### src/rtl/add_serial.sv
// add_serial: multi-cycle N-bit adder that sums K bits per clock, carrying between chunks in a register.
// Operand regs shift right each chunk; the sum shifts in from the top so it is aligned after NC chunks.
module add_serial #(
  parameter int N = 32,
  parameter int K = 8
) (
  input  logic         clk,
  input  logic         rst_n,
  input  logic         in_valid,
  output logic         in_ready,
  input  logic [N-1:0] a,
  input  logic [N-1:0] b,
  input  logic         ci,
  output logic         out_valid,
  input  logic         out_ready,
  output logic [N-1:0] s,
  output logic         co,
  output logic         busy
);
  localparam int NC = N / K;
  localparam int IW = (NC > 1) ? $clog2(NC) : 1;

  typedef enum logic [1:0] {
    IDLE = 2'd0,
    RUN  = 2'd1,
    DONE = 2'd2
  } state_t;

  state_t        state_q, state_d;
  logic [N-1:0]  a_q, a_d;
  logic [N-1:0]  b_q, b_d;
  logic [N-1:0]  s_q, s_d;
  logic          carry_q, carry_d;
  logic          co_q, co_d;
  logic [IW-1:0] idx_q, idx_d;
  logic [K:0]    chunk_sum;
  logic [N-1:0]  chunk_top;

  assign chunk_sum = {1'b0, a_q[K-1:0]} + {1'b0, b_q[K-1:0]} + {{K{1'b0}}, carry_q};
  assign chunk_top = N'(chunk_sum[K-1:0]) << (N - K);

  // Both ports are valid/ready: a transfer happens on a rising edge where valid and ready are
  // both high. in_ready and out_valid decode state_q only, so neither depends on any input.
  assign in_ready  = (state_q == IDLE);
  assign out_valid = (state_q == DONE);
  assign busy      = (state_q != IDLE);
  assign s         = s_q;
  assign co        = co_q;

  always_comb begin
    state_d = state_q;
    a_d     = a_q;
    b_d     = b_q;
    s_d     = s_q;
    carry_d = carry_q;
    co_d    = co_q;
    idx_d   = idx_q;
    unique case (state_q)
      IDLE: begin
        if (in_valid) begin
          a_d     = a;
          b_d     = b;
          carry_d = ci;
          idx_d   = '0;
          s_d     = '0;
          state_d = RUN;
        end
      end
      RUN: begin
        a_d     = a_q >> K;
        b_d     = b_q >> K;
        s_d     = (s_q >> K) | chunk_top;
        carry_d = chunk_sum[K];
        idx_d   = idx_q + 1'b1;
        if (idx_q == IW'(NC - 1)) begin
          co_d    = chunk_sum[K];
          state_d = DONE;
        end
      end
      DONE: begin
        if (out_ready) state_d = IDLE;
      end
      default: state_d = IDLE;
    endcase
  end

  always_ff @(posedge clk or negedge rst_n) begin
    if (!rst_n) begin
      state_q <= IDLE;
      a_q     <= '0;
      b_q     <= '0;
      s_q     <= '0;
      carry_q <= 1'b0;
      co_q    <= 1'b0;
      idx_q   <= '0;
    end else begin
      state_q <= state_d;
      a_q     <= a_d;
      b_q     <= b_d;
      s_q     <= s_d;
      carry_q <= carry_d;
      co_q    <= co_d;
      idx_q   <= idx_d;
    end
  end
endmodule
### config.mk
export PLATFORM = ihp-sg13g2
export DESIGN_NAME = add_serial
export DESIGN_NICKNAME = d
export VERILOG_FILES = /design/src/rtl/add_serial.sv
export SDC_FILE = /design/constraint.sdc
export NUM_CORES = 1
export LEC_CHECK = 0
export ABC_AREA = 1
export BUFFER_PORTS_ARGS = -buffer_cell sg13g2_buf_2
export CAP_MARGIN = 0
export CORE_ASPECT_RATIO = 0.6
export CORE_UTILIZATION = 30
export DETAILED_ROUTE_END_ITERATION = 16
export GPL_TIMING_DRIVEN = 0
export PLACE_DENSITY_LB_ADDON = 0.08
export SYNTH_ARGS = -nofsm -noshare
export SYNTH_HDL_FRONTEND = slang
export SYNTH_SLANG_ARGS = --single-unit
export TNS_END_PERCENT = 10
### constraint.sdc
create_clock -name clk -period 1.2 [get_ports clk]
set_input_delay 0.06 -clock clk [delete_from_list [all_inputs] [get_ports clk]]
set_output_delay 0.06 -clock clk [all_outputs]
set_load 0.01 [all_outputs]
==> results by stage, run 1 <==
Placed design:
- During placement, the flow inserted port buffers numbering 104.
- In this run, placement finished with an instance count of 701.
- The final estimated routing congestion in global placement is 0.503.
- Once detailed placement completed, the half-perimeter wirelength came to 18700 µm.
- The pre-CTS setup slack is -0.490 ns.

Setup path:
- The sort of element at the end of the critical path is a register.
- The total buffers and inverters traversed by the critical path is 9.
- The signal on the critical path passes through nor2_2 -> o21ai_1 -> nand2_2 -> nand2_2 -> nand2_2 -> buf_1 -> buf_2 -> buf_1 -> buf_1 -> buf_1 -> buf_1 -> buf_1 -> buf_1 -> buf_1 -> nand2_1 -> o21ai_1.
- The critical setup path kind is reg2reg.
- In this design, the stage delay of the slowest critical-path cell is 0.19 ns.
- The highest net fanout along the worst path is 3.
- The cell with the largest stage delay on the worst path is sg13g2_dfrbpq_2.
- Across all register-to-register paths, the minimum setup slack is -0.18 ns.
- The cell family contributing the most delay on the critical path is buffers and inverters.
- The data required time of the critical path is 1.36 ns.
- The startpoint class of the critical path is a register.
- STA puts the critical path data arrival time at 1.54 ns.
- The most numerous cell type found on the critical path is sg13g2_buf_1.

Timing:
- The max-fanout violation count is 1.
- In the finished design, the share of the clock period the worst path needs comes to 115%.
- The worst pin sits at a relative slew slack of 87.5%.
- The slew at the pin closest to its max-slew limit is 0.314 ns.
- For the final database, setup skew stands at 0.00578 ns.
- The count of final max-slew check failures came to 0.
- Based on the critical path, the design can be clocked at up to 726 MHz.
- The final number of setup-violating endpoints is 5.
- The minimum period implied by the final worst setup slack is 1.38 ns.
- Setup repair after global routing could not meet its margin everywhere.
- The worst-case setup margin in the final layout is -0.178 ns.
- The count of final hold-check violations is 0.

Pwr:
- Summed over all cells, the static leakage comes to 1070 nW.
- For this design the ratio of total power to cell area is 1460 nW/µm².
- The worst voltage drop across the vdd grid is 18.8 mV.

CTS:
- The clock transition time at the flip-flop clock pins of the worst setup and hold paths is 0.03 ns.
- At the later pin of the worst-skew pair, clock insertion delay measures 0.30 ns.
- The number of levels in the clock H-tree is 4.
- CTS placed an instance of sg13g2_buf_8 at the clock tree root.
- For this design, the sink count on the clock tree is 102.
- The number of CTS-inserted buffers is 17.
- The largest buffer count on any clock path is 2.
- TritonCTS built the clock tree.

Final layout:
- After filler insertion, the fill cell instance count of the layout stands at 1777.
- The area growth from synthesis to layout is 40.1%.
- The final layout net count is 889.
- The finished layout holds 828 standard cells, fillers aside.
- 0 antenna diodes ended up in the layout.
- The library cell used most frequently in the layout, excluding fill and tap cells, is sg13g2_buf_2.
- Of the cells placed in the final design, the portion with a size suffix greater than 1 is 23.3%.
- In the layout the commonest cells are sg13g2_buf_2 (125), sg13g2_nand2_1 (104), sg13g2_buf_1 (103), sg13g2_dfrbpq_1 (96), sg13g2_o21ai_1 (78).

Run:
- The count of maximum capacitance violations is 0.

Floorplanning:
- The die extent in x is 253 µm.
- The initialized floorplan defines 34 standard-cell rows.
- The floorplan die area is 42100 µm².
- The starting density of the core is 30.7%.
- The die is 166 µm tall.
- The area of the core is 28000 µm².
- The well-tap cell count is 0.
- For this design the top-level I/O count stands at 105.

Route:
- In the routed layout, each cell is associated on average with a via count of 5.37.
- The detailed router finished its first iteration with 143 violations.
- The final routed wirelength across all metal layers is 24100 µm.
- The detail route stage leaves a number of antenna-violating nets equal to 0.
- After detailed routing, the number of remaining DRC violations is 0.
- The routed layout has 4449 vias.
- The iteration count of the initial detailed-routing pass is 4.
- After detailed routing, the average wire length per cell comes to 29.0 µm.

Synthesis:
- After synthesis the netlist holds a flip-flop and latch count of 102.
- The net count after synthesis is 617.
- The number of warnings printed during yosys synthesis is 1.
- Counting every instance in the synthesized netlist gives 548.
- The mean cell area of the mapped netlist is 15.7 µm².
- Sequential elements use 58.2% of the synthesized area.
- The count of cell types in the netlist is 16.
- The post-synthesis instance area is 8590 µm².

Global route:
- The number of global-route vias before repair is 4974.
- Entering global routing, the biggest net connects 17 pins.
- The initial antenna violation count is 0.
- The leftover overflow at the end of global routing is 0.
- The total routing usage reported by global routing is 7.83%.
- The first global-routing pass estimated 36900 µm of wire.

Run status:
- The final reports fail on max-fanout violations, negative setup slack.
- The flow ran to the end, but the final reports show violations.

Min path:
- The class of the tightest hold or removal check is in2reg.
[per-stage QoR]
step / TNS, ns / cell area (µm²) / hold WS (ns) / power, mW / utilization [%]
finish: -0.743 / 12000 / 0.0120 / 17.5 / 43.0
global route: -1.83 / 12000 / 0.00964 / 18.8 / 43.0
CTS: -0.810 / 12100 / 0.00231 / 17.6 / 43.3
detailed placement: -17.26 / 9890 / 0.228 / 12.9 / 35.3
global placement: -49.62 / 9530 / 0.228 / 12.4 / 34.0
floorplan: 0 / 8590 / 0.157 / 10.5 / -
[worst register-to-register path: cells and delay by family (launching register included)]
kind                   cells  stage delay [ns]
buffers and inverters      9             0.58
AND/OR/NAND/NOR            5             0.28
flip-flops                 1             0.19
AO/OA/AOI/OAI              2             0.19
[power breakdown]
group / switching, mW / internal, mW
registers: 0.537 / 6.90
clock network: 1.06 / 2.02
logic: 3.93 / 3.06
total: 5.53 / 12.0
[final timing paths]
path                           from  endpoint  depth (start not counted)
min reg2reg                idx_q[1]  idx_q[1]                          2
min in group asynchronous     rst_n    a_q[5]                          3
max                          b_q[0]     s[26]                         16
min                           b[12]   b_q[12]                          3
max reg2reg                  b_q[0]     s[26]                         16
max in group asynchronous     rst_n   b_q[15]                          5
[flip-flops by register name, summed over array words and instances, names as in the netlist]
register and flops:
a_q 32, b_q 32, s 32, idx_q 2, state_q 2, carry_q 1, co 1
[what timing repair did]
item                                   4_1_cts  5_1_grt
hold buffers                                35        0
setup endpoints to repair                   79       82
resized for setup                           49       35
pin swaps                                    6        8
setup buffers                               94        6
endpoints found under the hold margin       35        0
[synth_stat cells]
cell type	n	area share [%]
sg13g2_nand2_2	13	1.6
sg13g2_nand2_1	107	9.0
sg13g2_buf_1	32	2.7
sg13g2_nand2b_1	30	3.2
sg13g2_a21o_1	4	0.59
sg13g2_nand3_1	3	0.32
sg13g2_inv_1	56	3.5
sg13g2_inv_2	1	0.084
sg13g2_nor2b_1	4	0.42
sg13g2_nor2_2	1	0.13
sg13g2_xor2_1	7	1.2
sg13g2_a21oi_1	68	7.2
sg13g2_nor3_1	2	0.21
sg13g2_nor2_1	40	3.4
sg13g2_o21ai_1	78	8.2
sg13g2_dfrbpq_1	102	58
[routing by layer]
metal / routed length, µm / vias up / part of all wire [%] / global-route usage, %
Metal2: 12000 / 2006 / 50 / 18.3
Metal3: 11700 / 59 / 48 / 13.3
Metal1: - / 2384 / - / -
Metal4: 441 / 0 / 1.8 / 0.228
Metal5: 0 / - / 0 / 0
[area by class of cell]
cell class | count | area (µm²) | share of cell area (%)
Inverter | 57 | 316 | 2.62
Clock inverter | 10 | 54.4 | 0.452
Multi-Input combinational cell | 357 | 3070 | 25.5
Buffer | 32 | 278 | 2.31
Clock buffer | 17 | 749 | 6.23
Timing Repair Buffer | 253 | 2560 | 21.3
Sequential cell | 102 | 5010 | 41.6
[cell families (layout without fill, tap and decap cells)]
family	Yosys count	count (layout)	synth area share (%)
xor gates and xnor gates	7	7	1.18
DFF	102	102	58.2
and+or+nand+nor	200	200	18.3
AOI/OAI and AO/OA	150	150	16.0
buffers and inverters	89	369	6.34
No activity file was read; power rests on OpenSTA's default activity.
==> run 2: changes to the inputs <==
ABC_AREA = unset   (was 1)
==> run 2 against run 1 <==
Net effect: the flow still finishes with violations (max-fanout violations, negative setup slack); flip-flop and latch count unchanged; count of clock-buffer cells in the layout did not move; core utilization up 1.5 points; largest power group unchanged; highest routed layer is now Metal5.
==> results by stage, run 2 <==
Synthesis:
- The post-synthesis instance area is 8850 µm² (was 8590 µm²).
- The fraction of post-synthesis cell area in the top cell type by area is 56.5% (was 58.2%).
- The net count after synthesis is 596 (was 617).
- Post-synth top cells: sg13g2_dfrbpq_1 (102), sg13g2_o21ai_1 (58), sg13g2_nand2_1 (57) (was sg13g2_nand2_1 (107), sg13g2_dfrbpq_1 (102), sg13g2_o21ai_1 (78)).
- The mean cell area of the mapped netlist is 16.8 µm² (was 15.7 µm²).
- The count of cell types in the netlist is 31 (was 16).
- The portion of the post-synthesis area used by sequential elements is 56.5% (was 58.2%).
- The share of the synthesized netlist area taken by xor and xnor gates was 2.13% (was 1.18%).
- The compound-gate portion of the synthesized area came to 17.8% (was 16.0%).
- Largest cells by area after synthesis: sg13g2_dfrbpq_1 (56%), sg13g2_o21ai_1 (5.9%), sg13g2_a22oi_1 (5.8%) (was sg13g2_dfrbpq_1 (58%), sg13g2_nand2_1 (9.0%), sg13g2_o21ai_1 (8.2%)).
- The cell type contributing the most total cell area after synthesis is sg13g2_dfrbpq_1 (unchanged).
- The most frequent cell after synthesis is sg13g2_dfrbpq_1 (was sg13g2_nand2_1).
- The post-synthesis cell count came to 527 (was 548).
- The dominant combinational cell family by area after synthesis was compound AO/OA/AOI/OAI gates (was simple AND/OR/NAND/NOR gates).
- The top flip-flop cell by instance count after synthesis is sg13g2_dfrbpq_1 (unchanged).
- The number of warnings printed during yosys synthesis is 1 (unchanged).
- The mux share of post-synthesis cell area was 0.410% (was 0%).
- The synthesized-area fraction occupied by and/or/nand/nor cells is 15.8% (was 18.3%).
- The post-synthesis sequential element count came to 102 (unchanged).

Pwr:
- The register share of total power was 43.3% (was 42.5%).
- The clock share of power is 18.4% (was 17.6%).
- The cell-internal power is 11.8 mW (was 12.0 mW).
- The cell area power density is 1320 nW/µm² (was 1460 nW/µm²).
- The leakage component of the power is 1080 nW (was 1070 nW).
- The part of the power in combinational logic is 38.2% (was 39.9%).
- The power dissipated by switching net loads is 4.89 mW (was 5.53 mW).
- The worst voltage drop across the vdd grid came to 17.6 mV (was 18.8 mV).
- The switching fraction of total power was 29.3% (was 31.6%).

Placed design:
- The post-detailed-placement cell area is 10200 µm² (was 9890 µm²).
- The sum of net half-perimeters after detailed placement is 18200 µm (was 18700 µm).
- The port buffer count is 104 (unchanged).
- The final estimated routing congestion in global placement is 0.486 (was 0.503).

CTS:
- The cell at the root of the clock tree is sg13g2_buf_8 (unchanged).
- The TritonCTS clock tree is built (unchanged).
- The largest buffer count on any clock path is 2 (unchanged).
- The clock latency on the worst-skew pair is 0.30 ns (about the same).
- The number of levels in the clock H-tree was 4 (unchanged).
- The clock transition time at the flip-flop clock pins of the worst setup and hold paths is 0.03 ns (about the same).
- The number of clock sinks is 102 (unchanged).
- The number of CTS-inserted buffers is 17 (unchanged).

Route:
- The initial DRC count was 185 (was 143).
- The iteration count of the initial detailed-routing pass came to 4 (unchanged).
- The residual antenna-violating net count after detailed routing is 0 (unchanged).
- The total length of routed Metal3 wires is 11200 µm (was 11700 µm).
- The uppermost layer routed is Metal5 (was Metal4).
- The final routed wirelength across all metal layers is 23100 µm (was 24100 µm).
- The sum of Metal4 wire segment lengths after detailed routing is 179 µm (was 441 µm).
- The total number of vias was 4434 (was 4449).
- The via-per-instance ratio is 5.65 (was 5.37).
- The Metal2 layer wirelength in the final routing is 11800 µm (was 12000 µm).
- The post-route DRC violation count is 0 (unchanged).
- The per-cell routed wire length is 29.4 µm (was 29.0 µm).

Timing:
- The minimum period implied by the final worst setup slack is 1.21 ns (was 1.38 ns).
- The max-fanout violation count was 1 (unchanged).
- The share of the cycle needed by the critical path after routing is 101% (was 115%).
- The count of final hold-check violations is 0 (unchanged).
- The worst-case setup margin in the final layout is -0.0106 ns (was -0.178 ns).
- Setup repair after global routing missed its margin: true (unchanged).
- The post-route worst hold slack came to 0.0191 ns (was 0.0120 ns).
- The worst clock skew on the final layout is 0.00675 ns (was 0.00578 ns).
- The final number of setup-violating endpoints was 1 (was 5).
- The maximum operating frequency is 826 MHz (was 726 MHz).
- The count of final max-slew check failures came to 0 (unchanged).
- The worst slew slack as a fraction of its limit is 90.0% (was 87.5%).
- The slew at the pin closest to its max-slew limit is 0.250 ns (was 0.314 ns).

Run status:
- Violated checks: max-fanout violations, negative setup slack (unchanged).
- Outcome: finished, violations left (unchanged).

Floorplanning:
- The starting density of the core is 31.1% (was 30.7%).
- The number of ports placed on the die boundary was 105 (unchanged).
- The well-tap cell count came to 0 (unchanged).
- The die extent in x is 257 µm (was 253 µm).
- The area of the core was 28400 µm² (was 28000 µm²).
- The number of cell rows came to 34 (unchanged).
- The floorplan die area is 43200 µm² (was 42100 µm²).
- The overall die height was 168 µm (was 166 µm).

Final layout:
- The antenna diode count is 0 (unchanged).
- The layout cell share with drive strength beyond 1 is 26.5% (was 23.3%).
- The synthesis-to-finish area growth was 43.0% (was 40.1%).
- The commonest non-fill, non-tap cell in the layout is sg13g2_buf_2 (unchanged).
- The final layout net count is 846 (was 889).
- Commonest cells after routing, fill and taps aside: sg13g2_buf_2 (126), sg13g2_dfrbpq_1 (98), sg13g2_dlygate4sd3_1 (63), sg13g2_o21ai_1 (58) (was sg13g2_buf_2 (125), sg13g2_nand2_1 (104), sg13g2_buf_1 (103), sg13g2_dfrbpq_1 (96), sg13g2_o21ai_1 (78)).
- The cell area after layout came to 12700 µm² (was 12000 µm²).
- The final core area utilization is 44.5% (was 43.0%).

Global route:
- The leftover overflow at the end of global routing is 0 (unchanged).
- The first-pass GRT wire length was 35200 µm (was 36900 µm).
- The total routing usage reported by global routing is 7.21% (was 7.83%).
- The number of global-route vias before repair was 4891 (was 4974).
- The initial antenna violation count was 0 (unchanged).
- The largest net degree at the start of global routing is 17 (unchanged).

Setup path:
- The startpoint class of the critical path is a register (unchanged).
- The data arrival time of the critical path is 1.39 ns (was 1.54 ns).
- The depth of the most critical reg-to-reg path is 7 (was 16).
- The worst reg2reg path startpoint was state_q[0] (was b_q[0]).
- The sort of element at the end of the critical path is a register (unchanged).
- The data required time of the critical path is 1.38 ns (was 1.36 ns).
- The register-to-register setup slack is -0.01 ns (was -0.18 ns).
- The critical setup path kind is reg2reg (unchanged).
- The endpoint of the lowest-slack register-to-register path is co (was s[26]).
- The highest net fanout along the worst path is 7 (was 3).

Min path:
- The class of the tightest hold or removal check is in2reg (unchanged).
- The cell count of the worst hold path was 3 (unchanged).
- The worst-case hold path end point is a_q[18] (was b_q[12]).
- The launch instance of the worst min-delay path is a[18] (was b[12]).

Run:
- The count of maximum capacitance violations came to 0 (unchanged).
run 2: changes by cell type after synthesis, moves of 19 or more:
cell	delta
sg13g2_and2_1	+49
sg13g2_nand2b_1	-26
sg13g2_nand2_1	-50
sg13g2_buf_2	+24
sg13g2_nor2_1	-27
sg13g2_a22oi_1	+47
sg13g2_o21ai_1	-20
sg13g2_buf_1	-19
run 2: what timing repair did:
action,in CTS,in global routing
hold endpoints to repair,62,1
pin swaps,2,7
gates cloned,0,0
setup buffers,3,9
gates resized for setup,57,51
hold buffers,62,1
endpoints found under the setup margin,83,87
run 2: how the worst max path moves through the flow:
stage	startpoint	endpoint	slack [ns]	depth (start not counted)
final	state_q[0]	co	-0.01	7
after global routing	b_q[2]	co	-0.06	9
after CTS	b_q[2]	s[31]	-0.05	8
after detailed placement	state_q[0]	s[24]	-0.47	10
after global placement	rst_n	s[28]	-0.46	1
after floorplan	b_q[0]	s[31]	0.11	7
run 2: final cells by class:
cell class,instances,area [µm²]
Clock buffer,17,749
Sequential cell,102,5000
Fill cell,1733,15800
Buffer,42,535
Timing Repair Buffer,231,2830
Multi-Input combinational cell,335,3220
Clock inverter,10,54.4
Inverter,48,263
run 2: power by group through the flow:
| stage | Sequential, mW | Clock (mW) | Combinational, mW |
|---|---|---|---|
| 2_1_floorplan | 7.14 | 0 | 3.17 |
| 3_3_place_gp | 7.24 | 0 | 4.70 |
| 3_5_place_dp | 7.25 | 0 | 5.17 |
| 4_1_cts | 7.22 | 3.14 | 5.77 |
| 5_1_grt | 7.37 | 3.24 | 7.12 |
| 6_report | 7.23 | 3.08 | 6.39 |
run 2: kinds of logic (layout without fill, tap and decap cells):
family | after synthesis | count (layout)
compound gates | 161 | 161
xor+xnor | 13 | 13
buf+inv | 90 | 348
flops | 102 | 102
mux | 2 | 2
simple gates | 159 | 159
run 2: worst max-delay path, stage by stage (launching register included):
cell             delay [ns]
sg13g2_dfrbpq_1        0.19
sg13g2_buf_8           0.08
sg13g2_nor2b_2         0.12
sg13g2_buf_1           0.09
sg13g2_nand3_1         0.18
sg13g2_or2_1           0.15
sg13g2_a221oi_1        0.20
sg13g2_nor3_2          0.08
run 2: metrics by stage:
| step | setup TNS, ns | std cells | setup slack, ns | power (mW) |
|---|---|---|---|---|
| detailed placement | -17.65 | 683 | -0.474 | 12.4 |
| floorplan | 0 | 527 | 0.108 | 10.3 |
| global placement | -42.92 | 631 | -0.459 | 11.9 |
| global route | -0.229 | 785 | -0.0645 | 17.7 |
| CTS | -0.0860 | 775 | -0.0530 | 16.1 |
| finish | -0.0106 | 785 | -0.0106 | 16.7 |
run 2: routing by layer:
metal   track usage (%)  vias up
Metal3             12.8       43
Metal1                -     2379
Metal2             16.3     2010
Metal4                0        2
Metal5                0        -
==> run 3: changes to the inputs <==
PLACE_DENSITY_LB_ADDON = unset   (was 0.08)
==> run 3 against run 2 <==
Net effect: highest routed layer is now Metal4; sequential power barely moved; largest power group unchanged; register-to-register slack improved by 0.04 ns; sequential share of layout area up 1.0 points; first-iteration DRC count down 12%; worst hold slack got worse by 0.033 ns; final cell count is 1.5% lower; critical endpoint is now s[30]; global-route usage shrank 0.22 points; combinational power fell by 6.9%; setup slack better by 0.037 ns; the flow finishes with violations (negative hold slack, max-fanout violations); count of clock-buffer cells in the layout is the same.
==> results by stage, run 3 (synthesis gave the netlist of run 2 again) <==
Run:
- The count of maximum capacitance violations was 0 (unchanged).

Pwr:
- The total chip power is 16.3 mW (was 16.7 mW).
- The cell area power density is 1320 nW/µm² (about the same).
- The worst voltage drop across the vdd grid is 12.2 mV (was 17.6 mV).
- The leakage component of the power is 1100 nW (was 1080 nW).

Route:
- The initial DRC count is 162 (was 185).
- The sum of Metal4 wire segment lengths after detailed routing is 265 µm (was 179 µm).
- The per-cell routed wire length is 29.3 µm (was 29.4 µm).
- The iteration count of the initial detailed-routing pass is 4 (unchanged).
- The Metal2 layer wirelength in the final routing is 11700 µm (was 11800 µm).
- The uppermost layer routed is Metal4 (was Metal5).
- The final routed wirelength across all metal layers was 22600 µm (was 23100 µm).
- The residual antenna-violating net count after detailed routing is 0 (unchanged).
- The via-per-instance ratio is 5.68 (was 5.65).
- The total length of routed Metal3 wires came to 10700 µm (was 11200 µm).
- The post-route DRC violation count is 0 (unchanged).
- The total number of vias was 4390 (was 4434).

Timing:
- The count of final hold-check violations is 2 (was 0).
- The minimum period implied by the final worst setup slack is 1.17 ns (was 1.21 ns).
- The worst-case setup margin in the final layout came to 0.0269 ns (was -0.0106 ns).
- The final number of setup-violating endpoints came to 0 (was 1).
- The post-route worst hold slack was -0.0134 ns (was 0.0191 ns).
- The max-fanout violation count is 1 (unchanged).
- The share of the cycle needed by the critical path after routing came to 97.8% (was 101%).
- The count of final max-slew check failures is 0 (unchanged).
- The worst slew slack as a fraction of its limit is 89.4% (was 90.0%).
- The total negative slack is 0 ns (was -0.0106 ns).
- The maximum operating frequency is 852 MHz (was 826 MHz).
- The worst clock skew on the final layout is 0.00467 ns (was 0.00675 ns).
- The slew at the pin closest to its max-slew limit is 0.266 ns (was 0.250 ns).

Final layout:
- Commonest cells after routing, fill and taps aside: sg13g2_buf_2 (134), sg13g2_dfrbpq_1 (100), sg13g2_o21ai_1 (58), sg13g2_dlygate4sd3_1 (58) (was sg13g2_buf_2 (126), sg13g2_dfrbpq_1 (98), sg13g2_dlygate4sd3_1 (63), sg13g2_o21ai_1 (58)).
- The multi-input combinational cell area is 3220 µm² (about the same).
- The synthesis-to-finish area growth came to 39.3% (was 43.0%).
- The antenna diode count came to 0 (unchanged).
- The cell area after layout is 12300 µm² (was 12700 µm²).
- The layout cell share with drive strength beyond 1 is 26.1% (was 26.5%).
- The final layout net count is 834 (was 846).
- The sequential standard cell area is 5000 µm² (about the same).
- The number of fillers in the final layout is 1727 (was 1733).
- The commonest non-fill, non-tap cell in the layout is sg13g2_buf_2 (unchanged).

CTS:
- The TritonCTS clock tree is built (unchanged).
- The number of clock sinks is 102 (unchanged).
- The clock transition time at the flip-flop clock pins of the worst setup and hold paths came to 0.03 ns (about the same).
- The clock latency on the worst-skew pair is 0.30 ns (about the same).
- The number of levels in the clock H-tree is 4 (unchanged).
- The number of CTS-inserted buffers is 17 (unchanged).
- The cell at the root of the clock tree is sg13g2_buf_8 (unchanged).
- The largest buffer count on any clock path is 2 (unchanged).

Setup path:
- The sort of element at the end of the critical path is a register (unchanged).
- The total buffers and inverters traversed by the critical path was 3 (was 2).
- Ordered list of cells on the worst path: buf_4 -> buf_8 -> nor3_1 -> nor4_2 -> a21oi_2 -> nor2_2 -> buf_1 -> nand4_1 -> nand4_1 (was buf_8 -> nor2b_2 -> buf_1 -> nand3_1 -> or2_1 -> a221oi_1 -> nor3_2).
- The largest stage delay on the critical path is 0.18 ns (was 0.20 ns).
- The data arrival time of the critical path came to 1.35 ns (was 1.39 ns).
- The startpoint class of the critical path is a register (unchanged).
- The cell with the largest stage delay on the worst path is sg13g2_dfrbpq_1 (was sg13g2_a221oi_1).
- The highest net fanout along the worst path is 8 (was 7).
- The most numerous cell type found on the critical path is sg13g2_nand4_1.
- The critical setup path kind is reg2reg (unchanged).
- The data required time of the critical path came to 1.37 ns (was 1.38 ns).
- The cell family contributing the most delay on the critical path is simple AND/OR/NAND/NOR gates (unchanged).

Min path:
- The class of the tightest hold or removal check is in2reg (unchanged).

Global route:
- The total routing usage reported by global routing came to 6.99% (was 7.21%).
- The initial antenna violation count is 0 (unchanged).
- The largest net degree at the start of global routing is 17 (unchanged).
- The leftover overflow at the end of global routing was 0 (unchanged).
- The first-pass GRT wire length is 34200 µm (was 35200 µm).
- The number of global-route vias before repair was 4723 (was 4891).

Floorplanning:
- The number of cell rows is 34 (unchanged).
- The area of the core was 28400 µm² (unchanged).
- The overall die height is 168 µm (unchanged).
- The floorplan die area came to 43200 µm² (unchanged).
- The die extent in x is 257 µm (unchanged).
- The well-tap cell count is 0 (unchanged).
- The starting density of the core is 31.1% (unchanged).
- The number of ports placed on the die boundary was 105 (unchanged).

Placed design:
- The post-detailed-placement cell area is 10200 µm² (about the same).
- The sum of net half-perimeters after detailed placement is 17700 µm (was 18200 µm).
- The final estimated routing congestion in global placement is 0.521 (was 0.486).
- The pre-CTS setup slack is -0.458 ns (was -0.474 ns).
- The port buffer count came to 104 (unchanged).

Run status:
- Outcome: finished, violations left (unchanged).
- Violated checks: negative hold slack, max-fanout violations (was max-fanout violations, negative setup slack).
run 3: worst paths after layout:
kind | from | endpoint | slack, ns | cells past startpoint
max in group asynchronous | rst_n | b_q[13] | 0.39 | 5
min in group asynchronous | rst_n | s[31] | 0.27 | 3
hold reg to reg | a_q[22] | a_q[22] | 0.28 | 2
setup / recovery | b_q[2] | s[30] | 0.03 | 9
hold / removal | a[21] | a_q[21] | -0.01 | 3
setup reg to reg | b_q[2] | s[30] | 0.03 | 9
run 3: report_power, final:
part | total [mW] | internal, mW | switching, mW
combinational | 5.95 | 2.82 | 3.13
clock | 3.09 | 2.02 | 1.07
sequential | 7.22 | 6.62 | 0.604
total | 16.3 | 11.5 | 4.80
run 3: worst register-to-register path, stage by stage, from the launching register on:
cell and delay (ns):
sg13g2_dfrbpq_1 0.18, sg13g2_buf_4 0.10, sg13g2_buf_8 0.08, sg13g2_nor3_1 0.05, sg13g2_nor4_2 0.16, sg13g2_a21oi_2 0.07, sg13g2_nor2_2 0.13, sg13g2_buf_1 0.10
sg13g2_nand4_1 0.11, sg13g2_nand4_1 0.07
run 3: what timing repair did:
action / 4_1_cts / 5_1_grt
endpoints found under the setup margin: 90 / 83
resized for setup: 65 / 20
cloned: 0 / 0
hold endpoints to repair: 58 / 0
hold buffers: 58 / 0
setup buffers: 1 / 6
pin swaps: 0 / 9
run 3: cell type report:
type / count / share of cell area [%]
plain buffers: 41 / 3.62
repair buffers: 220 / 21.1
inverters: 48 / 2.13
multi-input cells: 335 / 26.1
clock inverters: 10 / 0.442
clock buffers: 17 / 6.08
flip-flops and latches: 102 / 40.6
run 3: per-stage QoR:
step                utilization (%)  instances
floorplan                         -        527
global placement               34.4        631
detailed placement             35.7        682
CTS                            42.9        768
global route                   43.4        773
finish                         43.4        773
run 3: layer usage:
layer	vias up	GRT usage, %
Metal1	2352	-
Metal2	1987	15.7
Metal3	51	12.4
Metal4	0	0.111
Metal5	-	0
